==> src/rtl/spi_ram.sv <==
// rtl/spi_ram.sv - byte-wide command RAM fed by SPI slave words, read data returned as tx_data
module spi_ram #(
   parameter int MEM_DEPTH = 256,
   parameter int ADDR_SIZE = 8,
   parameter int AUTO_INC  = 0
) (
   input  logic       clk,
   input  logic       rst,
   input  logic [9:0] din,
   input  logic       rx_valid,
   output logic [7:0] dout,
   output logic       tx_valid
);

   typedef enum logic [1:0] {
      WR_ADDR = 2'b00,
      WR_DATA = 2'b01,
      RD_ADDR = 2'b10,
      RD_DATA = 2'b11
   } cmd_t;

   localparam logic [ADDR_SIZE-1:0] ADDR_ONE = ADDR_SIZE'(1);

   logic [7:0]           mem [MEM_DEPTH];
   logic [ADDR_SIZE-1:0] wr_addr;
   logic [ADDR_SIZE-1:0] rd_addr;
   cmd_t                 cmd;

   assign cmd = cmd_t'(din[9:8]);

   // Memory is a register array so the whole thing can be cleared in the reset cycle.
   always_ff @(posedge clk) begin
      if (rst) begin
         for (int i = 0; i < MEM_DEPTH; i++) begin
            mem[i] <= 8'h00;
         end
         wr_addr  <= '0;
         rd_addr  <= '0;
         dout     <= 8'h00;
         tx_valid <= 1'b0;
      end else if (rx_valid) begin
         case (cmd)
            WR_ADDR: begin
               wr_addr  <= din[ADDR_SIZE-1:0];
               tx_valid <= 1'b0;
            end
            WR_DATA: begin
               mem[wr_addr] <= din[7:0];
               if (AUTO_INC != 0) wr_addr <= wr_addr + ADDR_ONE;
               tx_valid <= 1'b0;
            end
            RD_ADDR: begin
               rd_addr  <= din[ADDR_SIZE-1:0];
               tx_valid <= 1'b0;
            end
            RD_DATA: begin
               dout     <= mem[rd_addr];
               tx_valid <= 1'b1;
               if (AUTO_INC != 0) rd_addr <= rd_addr + ADDR_ONE;
            end
            default: tx_valid <= 1'b0;
         endcase
      end
   end

endmodule

==> config.mk <==
export PLATFORM = ihp-sg13g2
export DESIGN_NAME = spi_ram
export DESIGN_NICKNAME = d
export VERILOG_FILES = /design/src/rtl/spi_ram.sv
export SDC_FILE = /design/constraint.sdc
export NUM_CORES = 2
export LEC_CHECK = 0
export BUFFER_PORTS_ARGS = -buffer_cell sg13g2_buf_2
export CORE_UTILIZATION = 57
export DETAILED_ROUTE_END_ITERATION = 10
export PLACE_DENSITY = 0.86
export SLEW_MARGIN = 20
export SYNTH_ARGS = -nofsm -noshare
export SYNTH_HDL_FRONTEND = slang
export SYNTH_SLANG_ARGS = --single-unit
export TNS_END_PERCENT = 50
==> constraint.sdc <==
create_clock -name clk -period 1.6 [get_ports clk]
set_clock_uncertainty 0.1 [all_clocks]
set_input_delay 0.24 -clock clk [delete_from_list [all_inputs] [get_ports clk]]
set_output_delay 0.24 -clock clk [all_outputs]
set_load 0.05 [all_outputs]
==> results.txt <==
P_leak: 8.96 uW
non-filler cells, final: 12800
grt Metal2 use: 38.5%
starting DRC count in detailed routing: 8738
drt drc: 0
vias in the first global route: 84600
hold endpoint: dout[0]
pin count of the biggest net entering global routing: 17
multiplexer area fraction after synthesis: 26.0%
final setup fails: 359
Antenna Violating Nets Remaining: 0
core outline area: 0.353 mm2
setup ws final: -0.652 ns
hold depth: 4
Detailed Place HPWL: 367000 um
Synth cell types: 36
setup TNS: -13.43 ns
Final Max Slew Viols: 0
layout cell share with drive strength beyond 1: 12.9%
max_cap viols: 0
CP required: 1.81 ns
largest family of logic cells by synthesized area: multiplexers
Fillers: 13200
die width: 631 um
Longest Clk Path Bufs: 4
most frequent cells in the layout: tiehi, dfrbpq_1, mux2_1
Clock Sinks: 2073
failing checks: fanout limit, setup timing
Worst R2R End: dout[5]
initial antenna violation count: 0
Gate Count Post-Synth: 9336
VDD IR max: 0.0139 V
post-synthesis compound-gate area fraction: 2.99%
min cycle time layout: 2.25 ns
sequential cell area fraction in the yosys report: 50.2%
Rows: 157
Setup crit end kind: flop
DR pass1 iterations: 6
CTS tree: done
mapped cell area: 0.202 mm2
Total GRT Usage: 15.9%
WL final: 523000 um
Initial Util: 57.3%
Synthesis Warnings: 1
PD cells: 505 mW/mm2
relative slew slack: 81.4%
Tcrit/Tclk final: 141%
Port Buffer Count: 21
layout net count: 12800
pre-CTS setup slack: -0.964 ns
Die Span Y: 631 um
total gr overflow: 0
Fin. Hold Viols: 0
Setup CP Type: reg2reg
fmax: 444 MHz
hold crit path type: in2reg
TritonCTS Buffers: 341
worst reg2reg startpoint: rd_addr[1]
RSZ-0062 raised after global routing: true
Metal3 GRT Util: 23.3%
Startpoint Class: flop
# placed instances: 12300
Worst-Margin Slew: 0.467 ns
CTS H-Tree Depth: 6
# Taps: 0
io pins: 22
most used routing layer: Metal2
vias per cell: 6.81
Routability Congestion: 0.543
first-pass GRT wire length: 726000 um
vias post-DR: 86900
Metal4 Usage GRT: 3.11%
synthesized flop and latch total: 2073
most common cell after layout, fill and taps aside: tiehi
Area Growth Syn to Fin: 21.7%
Avg WL per Cell: 40.9 um
die footprint: 0.398 mm2
worst r2r path cells: 13
Avg Cell Area, Syn: 21.7 um2
clock-pin slew of the registers on the worst-case setup and hold paths: 0.03 ns
Clk Latency, worst-skew pair: 0.48 ns
Worst Hold Launch: rst
R2R setup slack: -0.65 ns
largest fanout on the critical path: 7
status: finished with violations
XOR/XNOR Fraction of Synth Area: 0%
root buffer cell: buf_16
crit path DAT: 2.46 ns
post-route core utilization: 69.7%
simple-gate share of the synthesized area: 13.5%
max-fanout violation count: 2
## cell usage after synthesis
library cell,number,area (um2)
a21o_1,24,305
nor4_2,2,43.5
buf_2,154,1400
a22oi_1,59,640
o21ai_1,406,3680
a21oi_1,47,426
and2_1,31,281
buf_1,463,3360
a221oi_1,69,1000
or3_1,7,88.9
nand2_2,62,675
nor2_1,110,798
nand3b_1,1,12.7
inv_2,4,29.0
buf_16,38,1720
nor3_2,3,49.0
nand4_1,27,294
nor2b_2,1,12.7
dfrbpq_1,2073,102000
nand3_1,75,680
and3_1,5,63.5
tiehi,1,7.26
nand2_1,783,5680
inv_1,15,81.6
nor4_1,8,87.1
or4_1,7,102
nand2b_1,127,1150
or2_1,8,72.6
buf_4,217,3150
mux4_1,459,17500
buf_8,219,5170
nor2_2,4,43.5
mux2_1,1932,35100
nor2b_1,1854,16800
and4_1,2,29.0
nor3_1,39,354
## worst max path at each step
| stage | from | endpoint | slack, ns | cells after the start |
|---|---|---|---|---|
| after floorplan | rd_addr[2] | dout[3] | 0.08 | 9 |
| after global placement | rd_addr[1] | dout[2] | -0.97 | 11 |
| after detailed placement | rd_addr[1] | dout[2] | -0.96 | 11 |
| after CTS | rd_addr[1] | dout[2] | -0.58 | 12 |
| after global routing | rd_addr[0] | dout[5] | -0.73 | 12 |
| final | rd_addr[1] | dout[5] | -0.65 | 13 |
## where the power goes
part | internal [uW] | switching, uW
combinational | 1940 | 3170
clock | 32200 | 16800
sequential | 70300 | 29.6
total | 104000 | 20000
## registers in the layout, indices dropped and copies added, names as in the netlist
register / flops
dout: 8
rd_addr: 8
mem: 2048
tx_valid: 1
wr_addr: 8
## metrics by stage
step | instance area, um2 | power (uW) | hold WS (ns)
2_1_floorplan | 217000 | 73700 | 0.170
3_3_place_gp | 228000 | 75300 | 0.181
3_5_place_dp | 228000 | 75400 | 0.185
4_1_cts | 245000 | 123000 | 0.0246
5_1_grt | 246000 | 126000 | 0.0163
6_report | 246000 | 124000 | 0.165
## final cells by class
cell class	instances	area, um2	share of cell area (%)
sequential	2073	102000	41.2
multi-input combinational	6152	86300	35.1
timing repair buffer	2087	27100	11.0
clock buffer	354	16100	6.52
tie	2073	15000	6.11
inverter	19	120	0.0486
antenna	4	21.8	0.00884
clock inverter	1	5.44	0.00221
## routing by layer
metal | vias to the layer above | share of wire, % | wire length [um]
Metal1 | 39000 | - | -
Metal2 | 41700 | 47 | 248000
Metal4 | 255 | 12 | 61900
Metal5 | - | 0.63 | 3280
Metal3 | 5944 | 40 | 209000
## cell families after synthesis
logic type,Yosys count
compound gates,605
other cells,1
flops,2073
simple gates,3156
buf+inv,1110
mux,2391
## critical path: stages, from the launching register on
cell      delay, ns
dfrbpq_2       0.24
buf_1          0.12
buf_1          0.09
nor2b_2        0.14
buf_8          0.12
buf_4          0.11
buf_8          0.10
a221oi_1       0.08
a22oi_1        0.19
nand2_1        0.11
buf_4          0.11
a221oi_1       0.34
nor4_2         0.10
a21oi_1        0.14
## repair_timing
| action | 4_1_cts | 5_1_grt |
|---|---|---|
| pin swaps | 58 | 44 |
| setup buffers | 26 | 35 |
| gates resized for setup | 166 | 131 |
| endpoints found under the hold margin | 20 | 0 |
| setup endpoints to repair | 366 | 1108 |
| hold buffers | 8 | 0 |
| cloned | 0 | 0 |
Power figures use the tool's default switching activity.
